### src/rtl/hcsr04_pkg.sv
`default_nettype none
// +--------------------------------------------------------------------------+
// | hcsr04_pkg : FSM state type and default timing for the HC-SR04 ranger     |
// | Rev 1.0                                                                   |
// +--------------------------------------------------------------------------+
package hcsr04_pkg;

  typedef enum logic [2:0] {
    IDLE      = 3'd0,
    TRIG      = 3'd1,
    WAIT_RISE = 3'd2,
    MEASURE   = 3'd3,
    DONE      = 3'd4,
    HOLDOFF   = 3'd5
  } state_t;

  localparam int DEF_CLK_PER_US = 40;
  localparam int DEF_TRIG_US    = 20;
  localparam int DEF_PERIOD_US  = 60000;
  localparam int DEF_TIMEOUT_US = 25000;
  localparam int DEF_W          = 12;

endpackage
`default_nettype wire

### src/rtl/us_tick_gen.sv
`default_nettype none
// +--------------------------------------------------------------------------+
// | us_tick_gen : one-cycle pulse every CLK_PER_US clocks, restartable        |
// | Rev 1.0                                                                   |
// +--------------------------------------------------------------------------+
module us_tick_gen #(
  parameter int CLK_PER_US = 40
) (
  input  logic clk,
  input  logic reset,
  input  logic clear,
  output logic tick
);

  localparam int            CW     = (CLK_PER_US > 1) ? $clog2(CLK_PER_US) : 1;
  localparam logic [CW-1:0] c_last = CW'(CLK_PER_US - 1);

  logic [CW-1:0] r_cnt;

  always_ff @(posedge clk or posedge reset) begin
    if (reset) begin
      r_cnt <= '0;
    end else if (clear || r_cnt == c_last) begin
      r_cnt <= '0;
    end else begin
      r_cnt <= r_cnt + 1'b1;
    end
  end

  assign tick = (r_cnt == c_last);

endmodule
`default_nettype wire

### src/rtl/hcsr04_ranger.sv
`default_nettype none
// +--------------------------------------------------------------------------+
// | hcsr04_ranger : periodic trigger + echo width measurement in microseconds |
// | Rev 1.0                                                                   |
// +--------------------------------------------------------------------------+
module hcsr04_ranger
  import hcsr04_pkg::*;
#(
  parameter int CLK_PER_US = DEF_CLK_PER_US,
  parameter int TRIG_US    = DEF_TRIG_US,
  parameter int PERIOD_US  = DEF_PERIOD_US,
  parameter int TIMEOUT_US = DEF_TIMEOUT_US,
  parameter int W          = DEF_W
) (
  input  logic         clk,
  input  logic         reset,
  input  logic         enable,
  input  logic         echo,
  output logic         trig,
  output logic [W-1:0] sample,
  output logic         sample_valid,
  output logic         timeout,
  output logic         busy
);

  localparam logic [15:0]  c_trig_last    = 16'(TRIG_US - 1);
  localparam logic [15:0]  c_period_last  = 16'(PERIOD_US - 1);
  localparam logic [15:0]  c_timeout_last = 16'(TIMEOUT_US - 1);
  localparam logic [W-1:0] c_sat          = '1;

  state_t       r_state;
  logic         r_sync1, r_echo_s, r_echo_d;
  logic [15:0]  r_period_cnt;
  logic [15:0]  r_to_cnt;
  logic [W-1:0] r_width;
  logic         r_to_flag;

  logic w_tick, w_rise, w_fall, w_start, w_period_end, w_to_expire;

  always_ff @(posedge clk or posedge reset) begin
    if (reset) begin
      r_sync1  <= 1'b0;
      r_echo_s <= 1'b0;
      r_echo_d <= 1'b0;
    end else begin
      r_sync1  <= echo;
      r_echo_s <= r_sync1;
      r_echo_d <= r_echo_s;
    end
  end

  assign w_rise       = r_echo_s & ~r_echo_d;
  assign w_fall       = ~r_echo_s & r_echo_d;
  assign w_period_end = w_tick && (r_period_cnt == c_period_last);
  assign w_to_expire  = w_tick && (r_to_cnt == c_timeout_last);
  assign w_start      = enable && ((r_state == IDLE) || (r_state == HOLDOFF && w_period_end));

  // Restart the microsecond divider with each trigger so all us counts are trigger-aligned.
  us_tick_gen #(
    .CLK_PER_US(CLK_PER_US)
  ) u_tick (
    .clk  (clk),
    .reset(reset),
    .clear(w_start),
    .tick (w_tick)
  );

  always_ff @(posedge clk or posedge reset) begin
    if (reset) begin
      r_state      <= IDLE;
      trig         <= 1'b0;
      sample       <= c_sat;
      sample_valid <= 1'b0;
      timeout      <= 1'b0;
      busy         <= 1'b0;
      r_period_cnt <= '0;
      r_to_cnt     <= '0;
      r_width      <= '0;
      r_to_flag    <= 1'b0;
    end else begin
      sample_valid <= 1'b0;
      if (w_tick) begin
        r_period_cnt <= r_period_cnt + 16'd1;
        r_to_cnt     <= r_to_cnt + 16'd1;
      end
      case (r_state)
        IDLE: begin
          r_period_cnt <= '0;
          if (enable) begin
            r_state <= TRIG;
            trig    <= 1'b1;
            busy    <= 1'b1;
          end
        end
        TRIG: begin
          if (w_tick && r_period_cnt == c_trig_last) begin
            r_state   <= WAIT_RISE;
            trig      <= 1'b0;
            r_to_cnt  <= '0;
            r_to_flag <= 1'b0;
          end
        end
        WAIT_RISE: begin
          if (w_to_expire) begin
            r_state   <= DONE;
            r_to_flag <= 1'b1;
          end else if (w_rise) begin
            r_state  <= MEASURE;
            r_width  <= '0;
            r_to_cnt <= '0;
          end
        end
        MEASURE: begin
          // The delayed copy is high for exactly the echo length inside MEASURE.
          if (w_tick && r_echo_d && r_width != c_sat) begin
            r_width <= r_width + 1'b1;
          end
          if (w_to_expire) begin
            r_state   <= DONE;
            r_to_flag <= 1'b1;
          end else if (w_fall) begin
            r_state <= DONE;
          end
        end
        DONE: begin
          sample       <= r_to_flag ? c_sat : r_width;
          timeout      <= r_to_flag;
          sample_valid <= 1'b1;
          r_state      <= HOLDOFF;
        end
        HOLDOFF: begin
          if (w_period_end) begin
            if (enable) begin
              r_state      <= TRIG;
              trig         <= 1'b1;
              r_period_cnt <= '0;
            end else begin
              r_state <= IDLE;
              busy    <= 1'b0;
            end
          end
        end
        default: r_state <= IDLE;
      endcase
    end
  end

endmodule
`default_nettype wire
### config.mk
export PLATFORM = asap7
export DESIGN_NAME = hcsr04_ranger
export DESIGN_NICKNAME = d
export VERILOG_FILES = /design/src/rtl/hcsr04_pkg.sv /design/src/rtl/us_tick_gen.sv /design/src/rtl/hcsr04_ranger.sv
export SDC_FILE = /design/constraint.sdc
export NUM_CORES = 1
export LEC_CHECK = 0
export ABC_AREA = 1
export BUFFER_PORTS_ARGS = -buffer_cell BUFx2_ASAP7_75t_R
export CORE_MARGIN = 1
export CORE_UTILIZATION = 46
export CORNER = TC
export DETAILED_ROUTE_END_ITERATION = 10
export HOLD_SLACK_MARGIN = 8.0
export SYNTH_ARGS = -nofsm -noshare
export SYNTH_HDL_FRONTEND = slang
export SYNTH_SLANG_ARGS = --single-unit
export TNS_END_PERCENT = 100
### constraint.sdc
# times in ps, capacitances in fF
create_clock -name clk -period 435 [get_ports clk]
set_input_delay 21.75 -clock clk [delete_from_list [all_inputs] [get_ports clk]]
set_output_delay 21.75 -clock clk [all_outputs]
set_load 10 [all_outputs]
* Word level (Yosys, flattened, before mapping) *
Cells that the tools add are included.

operators by class
  $add $sub $neg = 4
  reductions and logical operators = 20
  multiplexer cells = 35
  bitwise operators = 4
  equal/unequal tests = 20

operators with widths
  kind                                                                     number
  16-bit two-way mux                                                       7
  16-bit one-hot mux with 2 select lines                                   2
  12-bit two-way mux                                                       4
  16-bit by 1-bit adder with 16-bit output, second input constant          2
  12-bit one-hot mux with 2 select lines                                   1
  3-bit two-way mux                                                        7
  3-bit one-hot mux with 6 select lines                                    1
  16-bit by 15-bit equality test with 1-bit output, second input constant  1
  16-bit equality test, second input constant                              1
  16-bit by 5-bit equality test with 1-bit output, second input constant   1
  2-bit != test, second input constant                                     7
  12-bit by 1-bit adder with 12-bit output, second input constant          1
  12-bit != test, second input constant                                    1
  1-bit two-way mux                                                        9
  4-bit AND reduction                                                      2
  1-bit logical AND                                                        7
  6-bit by 1-bit adder with 6-bit output, second input constant            1
  3-bit by 2-bit equality test with 1-bit output, second input constant    2
  3-bit equality test, second input constant                               2
  6-bit equality test, second input constant                               1
  6-bit two-way mux                                                        1
  3-bit != test, second input constant                                     2
  3-bit AND reduction                                                      2
  2-bit nonzero test                                                       3
  other kinds (11)                                                         15

word-level totals
  bits in registers = 73
  logic and storage cells = 97

* Longest topological paths before layout *
Gate-level depths: netlist (run 1).

  word-level depth = 7
  gate-level depth with buffers = 11
  gate-level depth less buffers = 11

* By module *
Synthesis (run 1) repeated with hierarchy kept, for this count alone.

unflattened totals
  cells, all modules = 486
  area total of the unflattened synthesis = 69.561 sq um

modules (own cells, without submodules)
  module         times used  area each (sq um)  seq. area each (sq um)  cells each
  hcsr04_ranger  1           64.706             25.398                  454
  us_tick_gen    1           4.855              2.274                   32

* Worst setup path after synthesis (run 1) *
Ideal clock, no wire load.

  path kind = reg2reg
  start = reg r_state[2]
  end = reg r_width[11]
  slack = 118.6 ps
  arrival time = 292.3 ps
  setup time = 24.1 ps
  data required time = 410.9 ps
  clock period less this slack = 316.4 ps
  cell stages (with the launch flop) = 10
  path through = DFFASRHQNx1 -> INVx1 -> NOR2x1 -> NAND2x1 -> AO21x1 -> OAI21x1 -> NOR2x2 -> BUFx6f -> OAI21x1 -> OAI21x1

on the way
  cells in the longest elaborated chain, start to end = 3
  elaborated cells between the ends (all ways) = 8
  those cells by class = eq/ne: 5; mux: 1; reduce/logical: 2

ends and longest elaborated chain
  what                                                           RTL line              text
  from (decl)                                                    hcsr04_ranger.sv:31   state_t r_state;
  from (signal assigned)                                         hcsr04_ranger.sv:70   r_state <= IDLE;
  from (signal assigned)                                         hcsr04_ranger.sv:90   r_state <= TRIG;
  from (signal assigned)                                         hcsr04_ranger.sv:97   r_state <= WAIT_RISE;
  3-bit by 2-bit equality test with 1-bit output                 hcsr04_ranger.sv:86   case (r_state)
  2-bit != test (no line) or 2-bit nonzero test (tied branches)  --
  4-bit AND reduction (no line)                                  --
  to (signal assigned)                                           hcsr04_ranger.sv:116  r_width <= r_width + 1'b1;
  to (decl)                                                      hcsr04_ranger.sv:35   logic [W-1:0] r_width;

Parallel ways exist; a longest one is shown, timed or not.
A chain may end at the register's enable or synchronous reset.

* Worst setup path in the final report (run 1) *
  start = reg r_state[2]
  end = reg r_width[10]

The elaborated chain is that of the path after synthesis.

==> summary.txt, run 1 <==
Drt
  • Residual DRC: 0
  • Number of routed nets with antenna violations: 0
  • Total Wirelength: 1130 microns
  • Via Count: 4184
  • Post-detailed-route wirelength per cell: 1.66 microns
  • Vias per std cell: between 6 and 7
  • DRT Pass-1 Iters: 4
  • DR iter-0 viols: 23

Timing
  • Max Freq: around 2700 MHz
  • Final setup vio count: 0
  • RSZ-0062 raised after global routing: no
  • Tightest Pin Transition: 168 ps
  • Post-route setup TNS: 0 ps
  • Hold WS: between 10 and 15 ps
  • Final hold vios: 0
  • Final Max Tran Viols: 0
  • Slew headroom: 0.474
  • Fin crit share: 0.857
  • Final worst path period need: 373 ps
  • Fin Clk Skew: 4.40 ps

Cells and area
  • Final Instance Area: ~76 sq um
  • Share of cells above drive strength 1: 0.181
  • P&R area growth vs syn: 12.7%
  • Final std cells w/o fill: 678
  • ANT cells: 0
  • Post-layout nets: between 500 and 600

Floorplanning
  • Placeable Area: around 140 sq um
  • I/O Pins: 20
  • FP Rows: 44
  • Die area: between 150 and 200 sq um
  • Die width: 14.1 microns
  • Initial Utilization: 0.472
  • Die height: 14.1 microns

GRT
  • Largest net degree at the start of global routing: 52
  • Grt ovf: 0
  • First-pass GRT wire length: between 1500 and 2000 microns
  • Vias in the first global route: 4103
  • Total global-route track usage: 0.0743

Worst setup path
  • Crit. End Element: register
  • Setup CP Type: register to register
  • Worst Path Required: 481 ps
  • CP Max Fanout: 12
  • Startpoint Class: register
  • Crit path arrival time: 418 ps

Clock network
  • Post-CTS Hold Fix Bufs: 6
  • Post-CTS sizing: 0
  • CTS clk-pin slew, worst paths: 24 ps
  • H-tree Lvls: 3
  • CTS Buffer Depth: 2
  • CTS buffer count: 9
  • CTS root buf: BUFx4
  • Clock latency on the worst-skew pair: ~64 ps
  • Postcts setup bufs: 0
  • CTS tree: built
  • Sink Count: 73

Synth
  • Post-Syn Instances: 484
  • Synth area leader: DFFASRHQNx1
  • Flops & latches, synth: 73
  • Synth warn: 1
  • Distinct cells, synth: 33
  • Synth top cells by count: INVx1 (83), DFFASRHQNx1 (73), NOR2x1 (62), NAND2x1 (48), AOI21x1 (28)
  • Async set or reset register ratio after synthesis: 1.00
  • Average cell area after synthesis: 0.140 sq um
  • Most common cell in the synthesized netlist: INVx1
  • Top post-synthesis cells by area: DFFASRHQNx1 (41%), NOR2x1 (8.0%), NAND2x1 (6.2%)
  • Sequential fraction of the synthesis area: 0.408
  • Cell Area, Synth: between 60 and 70 sq um
  • Post-synth top area share: 0.408
  • Most used DFF post-synth: DFFASRHQNx1

Power
  • Largest vdd supply drop: 2.39 mV
  • Pleak: 0.0548 uW
  • Total power: 392 uW
  • PD cells: 5140 nW/um^2

Place
  • Routability cong.: 0.530
  • Placed instance area: 74.1 sq um
  • IO buf count: 19
  • Post-DP HPWL: 841 microns
  • Dpl cells: 656

Outcome
  • Status: finished, final reports clean

Hold path
  • Hold/Removal Path Class: primary input to async pin

Run
  • Max Cap Viol: 0
report_power, final:
group	internal (uW)	total (uW)	switching, uW	leakage [uW]
Combinational	42.4	83.7	41.3	0.0414
Sequential	147	168	20.8	0.0111
Clock	69.4	140	70.9	0.00228
Total	259	392	133	0.0548
state kept, by name (all words and copies together) (netlist names):
register,flops
r_period_cnt,16
r_to_cnt,16
r_width,12
sample,12
u_tick.r_cnt,6
r_state,3
busy,1
r_echo_d,1
r_echo_s,1
r_sync1,1
r_to_flag,1
sample_valid,1
timeout,1
trig,1
layout make-up:
| class | count | area [sq um] |
|---|---|---|
| clock inverter | 3 | 0.248 |
| tie | 73 | 3.19 |
| tap | 88 | 2.57 |
| multi-input combinational | 313 | 35.0 |
| fill | 817 | 67.3 |
| clock buffer | 13 | 1.57 |
| sequential | 73 | 27.7 |
| inverter | 86 | 3.91 |
| timing repair buffer | 29 | 2.17 |
worst max-delay path, stage by stage, from the launching register on:
cell	delay [ps]
DFFASRHQNx1	79
INVx1	30
NOR2x1	32
NAND2x1	23
INVx1	26
NAND3x1	19
NAND3x1	81
NOR3x1	46
NOR2x1	16
routing by layer:
layer / track usage / vias to the layer above / wire, microns
M6: 0 / 0 / 0
M5: 0.0246 / 0 / 27
M1: - / 1673 / -
M3: 0.164 / 108 / 610
M7: 0 / - / 0
M2: 0.155 / 2379 / 437
M4: 0.0167 / 24 / 52
through the flow:
| stage | utilization | setup WS [ps] |
|---|---|---|
| 2_1_floorplan | - | 115 |
| 3_3_place_gp | 0.516 | 60.6 |
| 3_5_place_dp | 0.516 | 58.0 |
| 4_1_cts | 0.531 | 60.9 |
| 5_1_grt | 0.531 | 44.5 |
| 6_report | 0.531 | 62.3 |
path summary, 6_finish.rpt:
path,cells past startpoint,slack [ps],to,startpoint
max,8,62,r_width[10],r_state[2]
min,4,14,r_width[11],reset
max reg2reg,8,62,r_width[10],r_state[2]
min reg2reg,1,43,r_echo_s,r_sync1
max in group asynchronous,5,290,r_period_cnt[12],reset
min in group clk,4,19,busy,enable
logic make-up after synthesis:
| group | Yosys count | share of synthesized area |
|---|---|---|
| simple gates | 218 | 0.345 |
| other cells | 1 | 0.000645 |
| buf+inv | 97 | 0.0742 |
| flops | 73 | 0.408 |
| compound gates | 81 | 0.139 |
| xor+xnor | 14 | 0.0331 |
layout by cell type, fill, tap and decap left out, types with 4 or more instances in the layout:
cell,n
NOR2x2,6
AND2x2,14
AND4x1,4
NOR2x1,62
AO21x1,12
OR4x1,7
BUFx2,26
AOI21x1,28
TIEHIx1,73
BUFx4,9
AOI22x1,14
OAI21x1,18
XOR2x2,9
NAND3x1,12
BUFx3,4
NOR3x1,21
AND3x4,5
NAND2x1,48
DFFASRHQNx1,73
INVx1,82
NAND2x2,6
OA21x2,7
OR3x1,8
AND3x1,20
XNOR2x2,5
No activity file was read; power rests on OpenSTA's default activity.
==> inputs of run 2 (changes only) <==
--- a/config.mk
+++ b/config.mk
@@ -12,6 +12,7 @@
 export CORNER = TC
 export DETAILED_ROUTE_END_ITERATION = 10
 export HOLD_SLACK_MARGIN = 8.0
+export REMOVE_ABC_BUFFERS = 1
 export SYNTH_ARGS = -nofsm -noshare
 export SYNTH_HDL_FRONTEND = slang
 export SYNTH_SLANG_ARGS = --single-unit
==> summary.txt, run 2 (same netlist as run 1, synthesis figures left out) <==
Clock network
  • CTS buffer count: 9 (unchanged)
  • Post-CTS sizing: 0 (unchanged)
  • H-tree Lvls: 3 (unchanged)
  • CTS tree: built (unchanged)
  • CTS root buf: BUFx4 (unchanged)
  • CTS clk-pin slew, worst paths: 22 ps (was 24 ps)
  • Postcts setup bufs: 0 (unchanged)
  • CTS Buffer Depth: 2 (unchanged)
  • Sink Count: 73 (unchanged)
  • Post-CTS Hold Fix Bufs: 5 (was 6)
  • Clock latency on the worst-skew pair: 63 ps (was 64 ps)

Cells and area
  • Share of cells above drive strength 1: 0.179 (was 0.181)
  • P&R area growth vs syn: 12.3% (was 12.7%)
  • Seq. cell area: 27.7 sq um (unchanged)
  • ANT cells: 0 (unchanged)
  • Commonest non-fill, non-tap cells in the layout: INVx1 (82), DFFASRHQNx1 (73), TIEHIx1 (73) (unchanged)
  • Multi-input gate area: 35.0 sq um (unchanged)
  • Commonest non-fill, non-tap cell in the layout: INVx1 (unchanged)
  • Final std cells w/o fill: 676 (was 678)
  • Fill cell total of the finished layout: 773 (was 817)
  • Top Registers: r_period_cnt: 16 flops, r_to_cnt: 16 flops (unchanged)
  • Post-layout nets: 589 (unchanged)

Timing
  • Worst setup margin: 63.9 ps (was 62.3 ps)
  • Max Freq: 2690 MHz (was 2680 MHz)
  • Post-route setup TNS: 0 ps (unchanged)
  • Final hold vios: 0 (unchanged)
  • RSZ-0062 raised after global routing: no (unchanged)
  • Slew headroom: 0.461 (was 0.474)
  • Hold WS: 7.59 ps (was 14.2 ps)
  • Fin Clk Skew: 3.92 ps (was 4.40 ps)
  • Final Max Tran Viols: 0 (unchanged)
  • Final worst path period need: 371 ps (was 373 ps)
  • Tightest Pin Transition: 173 ps (was 168 ps)
  • Final setup vio count: 0 (unchanged)
  • Fin crit share: 0.853 (was 0.857)

GRT
  • Total global-route track usage: 0.0707 (was 0.0743)
  • First-pass GRT wire length: 1800 microns (was 1880 microns)
  • Grt ovf: 0 (unchanged)
  • Largest net degree at the start of global routing: 74 (was 52)
  • Vias in the first global route: 3940 (was 4103)

Drt
  • Post-detailed-route wirelength per cell: 1.57 microns (was 1.66 microns)
  • DRT Pass-1 Iters: 2 (was 4)
  • Residual DRC: 0 (unchanged)
  • DR iter-0 viols: 70 (was 23)
  • WL M3: 537 microns (was 610 microns)
  • M4 wire len: 59 microns (was 52 microns)
  • Vias per std cell: 6.20 (was 6.17)
  • Number of routed nets with antenna violations: 0 (unchanged)
  • Via Count: 4188 (was 4184)
  • Total Wirelength: 1060 microns (was 1130 microns)
  • M2 wire length: 436 microns (was 437 microns)

Floorplanning
  • Initial Utilization: 0.472 (unchanged)
  • Die height: 14.1 microns (unchanged)
  • Die area: 200 sq um (unchanged)
  • FP Rows: 44 (unchanged)
  • Placeable Area: 144 sq um (unchanged)
  • I/O Pins: 20 (unchanged)
  • Die width: 14.1 microns (unchanged)

Worst setup path
  • Slowest-stage cell, CP: DFFASRHQNx1 (was NAND3x1)
  • Startpoint Class: register (unchanged)
  • CP Max Fanout: 13 (was 12)
  • Setup CP Type: register to register (unchanged)
  • Crit. End Element: register (unchanged)
  • Family with the most delay on the worst path: simple AND/OR/NAND/NOR gates (unchanged)
  • Crit path arrival time: 415 ps (was 418 ps)
  • Critical Path Start: u_tick.r_cnt[3] (was r_state[2])
  • Worst Path Required: 479 ps (was 481 ps)
  • Worst-path cell chain: NAND2x2 -> NOR2x2 -> NAND2x2 -> BUFx3 -> NOR2x2 -> NAND2x2 -> OAI21x1 -> NOR2x2 -> OAI21x1 -> OAI21x1 (was INVx1 -> NOR2x1 -> NAND2x1 -> INVx1 -> NAND3x1 -> NAND3x1 -> NOR3x1 -> NOR2x1)
  • CP bufs+invs: 1 (was 2)
  • CP max stage delay: 81 ps (about the same)
  • FF-to-FF Start: u_tick.r_cnt[3] (was r_state[2])

Power
  • Pleak: 0.0546 uW (was 0.0548 uW)
  • PD cells: 4950 nW/um^2 (was 5140 nW/um^2)
  • Largest vdd supply drop: 2.03 mV (was 2.39 mV)
  • Total power: 377 uW (was 392 uW)

Place
  • Routability cong.: 0.568 (was 0.530)
  • IO buf count: 19 (unchanged)
  • Pre-CTS setup slack: 61.5 ps (was 58.0 ps)
  • Dpl cells: 657 (was 656)
  • Post-DP HPWL: 774 microns (was 841 microns)

Outcome
  • Status: finished, final reports clean (unchanged)

Hold path
  • Hold/Removal Path Class: primary input to async pin (unchanged)

Run
  • Max Cap Viol: 0 (unchanged)
==> run 2: changes by cell type in the layout (fill, tap and decap cells not counted) <==
cell	previous run	this run
INVx3	2	1
INVx5	1	0
BUFx10	2	1
BUFx2	26	25
INVx4	1	2
BUFx6f	0	1
==> run 2: cell type report <==
class                           count  share of cell area
Timing Repair Buffer               29              0.0295
Inverter                           86              0.0513
Clock buffer                       12              0.0180
Clock inverter                      2             0.00211
Sequential cell                    73               0.363
Tie cell                           73              0.0419
Multi-Input combinational cell    313               0.460
Tap cell                           88              0.0337
==> run 2: final timing paths <==
| check | slack [ps] | cells after the start | end |
|---|---|---|---|
| max | 64 | 10 | r_width[11] |
| min | 8 | 4 | r_to_cnt[12] |
| max reg2reg | 64 | 10 | r_width[11] |
| min reg2reg | 47 | 1 | r_echo_s |
| max in group asynchronous | 348 | 4 | sample[11] |
| min in group clk | 21 | 4 | busy |
==> run 2: power breakdown <==
| part | switching [uW] | total [uW] | internal [uW] |
|---|---|---|---|
| registers | 20.7 | 168 | 147 |
| logic | 41.2 | 84.0 | 42.8 |
| clock network | 66.4 | 125 | 58.6 |
| total | 128 | 377 | 249 |
==> run 2: routing by layer <==
metal | global-route usage | vias to the layer above | part of all wire
M1 | - | 1671 | -
M2 | 0.160 | 2376 | 0.41
M3 | 0.143 | 122 | 0.51
M4 | 0.0165 | 19 | 0.056
M5 | 0.0267 | 0 | 0.025
M6 | 0 | 0 | 0
M7 | 0 | - | 0
==> run 2: stage by stage <==
stage	cell area (sq um)	utilization
finish	76.2	0.530
global route	76.2	0.530
CTS	76.2	0.530
detailed placement	74.3	0.517
global placement	74.3	0.517
floorplan	69.8	-
==> run 2: worst register-to-register path: cells and delay by family (launching register included) <==
kind	cells	stage delay [ps]
flip-flops	1	81
buffers and inverters	1	40
AO/OA/AOI/OAI	3	69
AND/OR/NAND/NOR	6	162
==> inputs of run 3 (changes only) <==
--- a/config.mk
+++ b/config.mk
@@ -7,6 +7,7 @@
 export LEC_CHECK = 0
 export ABC_AREA = 1
 export BUFFER_PORTS_ARGS = -buffer_cell BUFx2_ASAP7_75t_R
+export CORE_ASPECT_RATIO = 1.4
 export CORE_MARGIN = 1
 export CORE_UTILIZATION = 46
 export CORNER = TC
==> summary.txt, run 3 (same netlist as run 1, synthesis figures left out) <==
Hold path
  • Hold Path Stages: 4
  • Hold/Removal Path Class: primary input to register (was primary input to async pin)
  • Hold_sp: enable
  • Hold path endpoint: busy

Power
  • Largest vdd supply drop: 1.93 mV (was 2.03 mV)
  • Pleak: 0.0556 uW (was 0.0546 uW)
  • PD cells: 5190 nW/um^2 (was 4950 nW/um^2)

Worst setup path
  • Setup CP Type: register to register (unchanged)
  • CP Max Fanout: 9 (was 13)
  • FF-to-FF Start: u_tick.r_cnt[3] (unchanged)
  • Flop2flop setup slack: 67 ps (was 64 ps)
  • Crit path arrival time: 413 ps (was 415 ps)
  • R2R depth: 9 (was 10)
  • Startpoint Class: register (unchanged)
  • Crit. End Element: register (unchanged)
  • Reg-to-Reg End: r_period_cnt[3] (was r_width[11])
  • Worst Path Required: 480 ps (was 479 ps)

Timing
  • Fin Clk Skew: 4.45 ps (was 3.92 ps)
  • Worst setup margin: 67.4 ps (was 63.9 ps)
  • Final worst path period need: 368 ps (was 371 ps)
  • Final Max Tran Viols: 0 (unchanged)
  • Slew headroom: 0.476 (was 0.461)
  • Final hold vios: 0 (unchanged)
  • Max Freq: 2720 MHz (was 2690 MHz)
  • Post-route setup TNS: 0 ps (unchanged)
  • RSZ-0062 raised after global routing: no (unchanged)
  • Fin crit share: 0.845 (was 0.853)
  • Tightest Pin Transition: 168 ps (was 173 ps)
  • Final setup vio count: 0 (unchanged)

Clock network
  • H-tree Lvls: 3 (unchanged)
  • CTS root buf: BUFx4 (unchanged)
  • Sink Count: 73 (unchanged)
  • CTS clk-pin slew, worst paths: 24 ps (was 22 ps)
  • Postcts setup bufs: 0 (unchanged)
  • CTS Buffer Depth: 2 (unchanged)
  • CTS buffer count: 9 (unchanged)
  • CTS tree: built (unchanged)
  • Clock latency on the worst-skew pair: 64 ps (was 63 ps)

Outcome
  • Status: finished, final reports clean (unchanged)

Floorplanning
  • Placeable Area: 143 sq um (was 144 sq um)
  • Die height: 16.4 microns (was 14.1 microns)
  • Initial Utilization: 0.473 (was 0.472)
  • FP Rows: 52 (was 44)
  • Die width: 12.3 microns (was 14.1 microns)
  • Die area: 201 sq um (was 200 sq um)
  • I/O Pins: 20 (unchanged)

Cells and area
  • Top Registers: r_period_cnt: 16 flops, r_to_cnt: 16 flops (unchanged)
  • Multi-input gate area: 35.0 sq um (unchanged)
  • Fill cell total of the finished layout: 779 (was 773)
  • Post-layout nets: 592 (was 589)
  • Commonest non-fill, non-tap cells in the layout: INVx1 (82), DFFASRHQNx1 (73), TIEHIx1 (73) (unchanged)
  • Seq. cell area: 27.7 sq um (unchanged)
  • P&R area growth vs syn: 14.0% (was 12.3%)
  • Share of cells above drive strength 1: 0.185 (was 0.179)
  • Commonest non-fill, non-tap cell in the layout: INVx1 (unchanged)
  • ANT cells: 0 (unchanged)

Drt
  • WL M3: 676 microns (was 537 microns)
  • M2 wire length: 409 microns (was 436 microns)
  • DRT Pass-1 Iters: 3 (was 2)
  • Post-detailed-route wirelength per cell: 1.67 microns (was 1.57 microns)
  • M4 wire len: 51 microns (was 59 microns)
  • Max Used Layer: M5 (unchanged)
  • Via Count: 4268 (was 4188)
  • Residual DRC: 0 (unchanged)
  • Vias per std cell: 6.12 (was 6.20)
  • Total Wirelength: 1170 microns (was 1060 microns)
  • Number of routed nets with antenna violations: 0 (unchanged)
  • DR iter-0 viols: 47 (was 70)

Run
  • Max Cap Viol: 0 (unchanged)

GRT
  • First-pass GRT wire length: 1950 microns (was 1800 microns)
  • Total global-route track usage: 0.0753 (was 0.0707)
  • Grt ovf: 0 (unchanged)
  • Vias in the first global route: 4277 (was 3940)
  • Largest net degree at the start of global routing: 31 (was 74)

Place
  • IO buf count: 19 (unchanged)
  • Post-DP HPWL: 907 microns (was 774 microns)
  • Routability cong.: 0.572 (was 0.568)
  • Pre-CTS setup slack: 66.6 ps (was 61.5 ps)
==> run 3: cell types whose count changed in the layout (fill, tap and decap cells not counted) <==
cell	previous run	this run
BUFx3	4	6
BUFx10	1	2
BUFx8	1	2
INVx3	1	2
==> run 3: repair_timing <==
action / CTS / global route
hold endpoints to repair: 21 / 0
resized for setup: 0 / 0
hold buffers: 6 / 0
==> run 3: power by group <==
| group | internal, uW | switching, uW | leakage (uW) |
|---|---|---|---|
| clock | 74.5 | 72.0 | 0.00242 |
| combinational | 43.1 | 42.8 | 0.0421 |
| sequential | 147 | 21.4 | 0.0111 |
| total | 265 | 136 | 0.0556 |
==> run 3: how the worst max path moves through the flow <==
| stage | startpoint | end | slack, ps |
|---|---|---|---|
| floorplan | u_tick.r_cnt[3] | r_period_cnt[9] | 73 |
| CTS | u_tick.r_cnt[3] | r_period_cnt[3] | 68 |
| global placement | r_width[1] | r_width[2] | 72 |
| detailed placement | r_state[2] | r_width[10] | 67 |
| global route | r_state[2] | r_width[3] | 52 |
| finish | u_tick.r_cnt[3] | r_period_cnt[3] | 67 |
==> run 3: metal layers <==
layer	vias up	track usage
M1	1679	-
M2	2428	0.144
M3	133	0.179
M4	28	0.0151
M5	0	0.0234
M6	0	0
M7	-	0
==> run 3: area by class of cell <==
type / instances / area share
multi-input cells: 313 / 0.454
flip-flops and latches: 73 / 0.358
inverters: 86 / 0.0506
tie cells: 73 / 0.0413
well taps: 104 / 0.0393
repair buffers: 32 / 0.0323
clock buffers: 13 / 0.0217
clock inverters: 3 / 0.00302
==> run 3: through the flow <==
stage | instance area (sq um) | hold slack [ps] | total power [uW] | instances | utilization
2_1_floorplan | 69.8 | 11.4 | 248 | 545 | -
3_3_place_gp | 74.9 | 27.1 | 256 | 675 | 0.523
3_5_place_dp | 74.9 | 27.2 | 258 | 675 | 0.523
4_1_cts | 77.2 | 18.0 | 404 | 697 | 0.539
5_1_grt | 77.2 | 18.2 | 415 | 697 | 0.539
6_report | 77.2 | 17.9 | 401 | 697 | 0.539
==> run 3: critical path, cell delays in order, from the launching register on <==
cell	delay [ps]
DFFASRHQNx1	83
NAND2x2	27
NOR2x2	16
NAND2x2	34
INVx6	22
NAND2x2	28
NOR3x1	18
AOI21x1	41
BUFx3	42
AND3x2	32
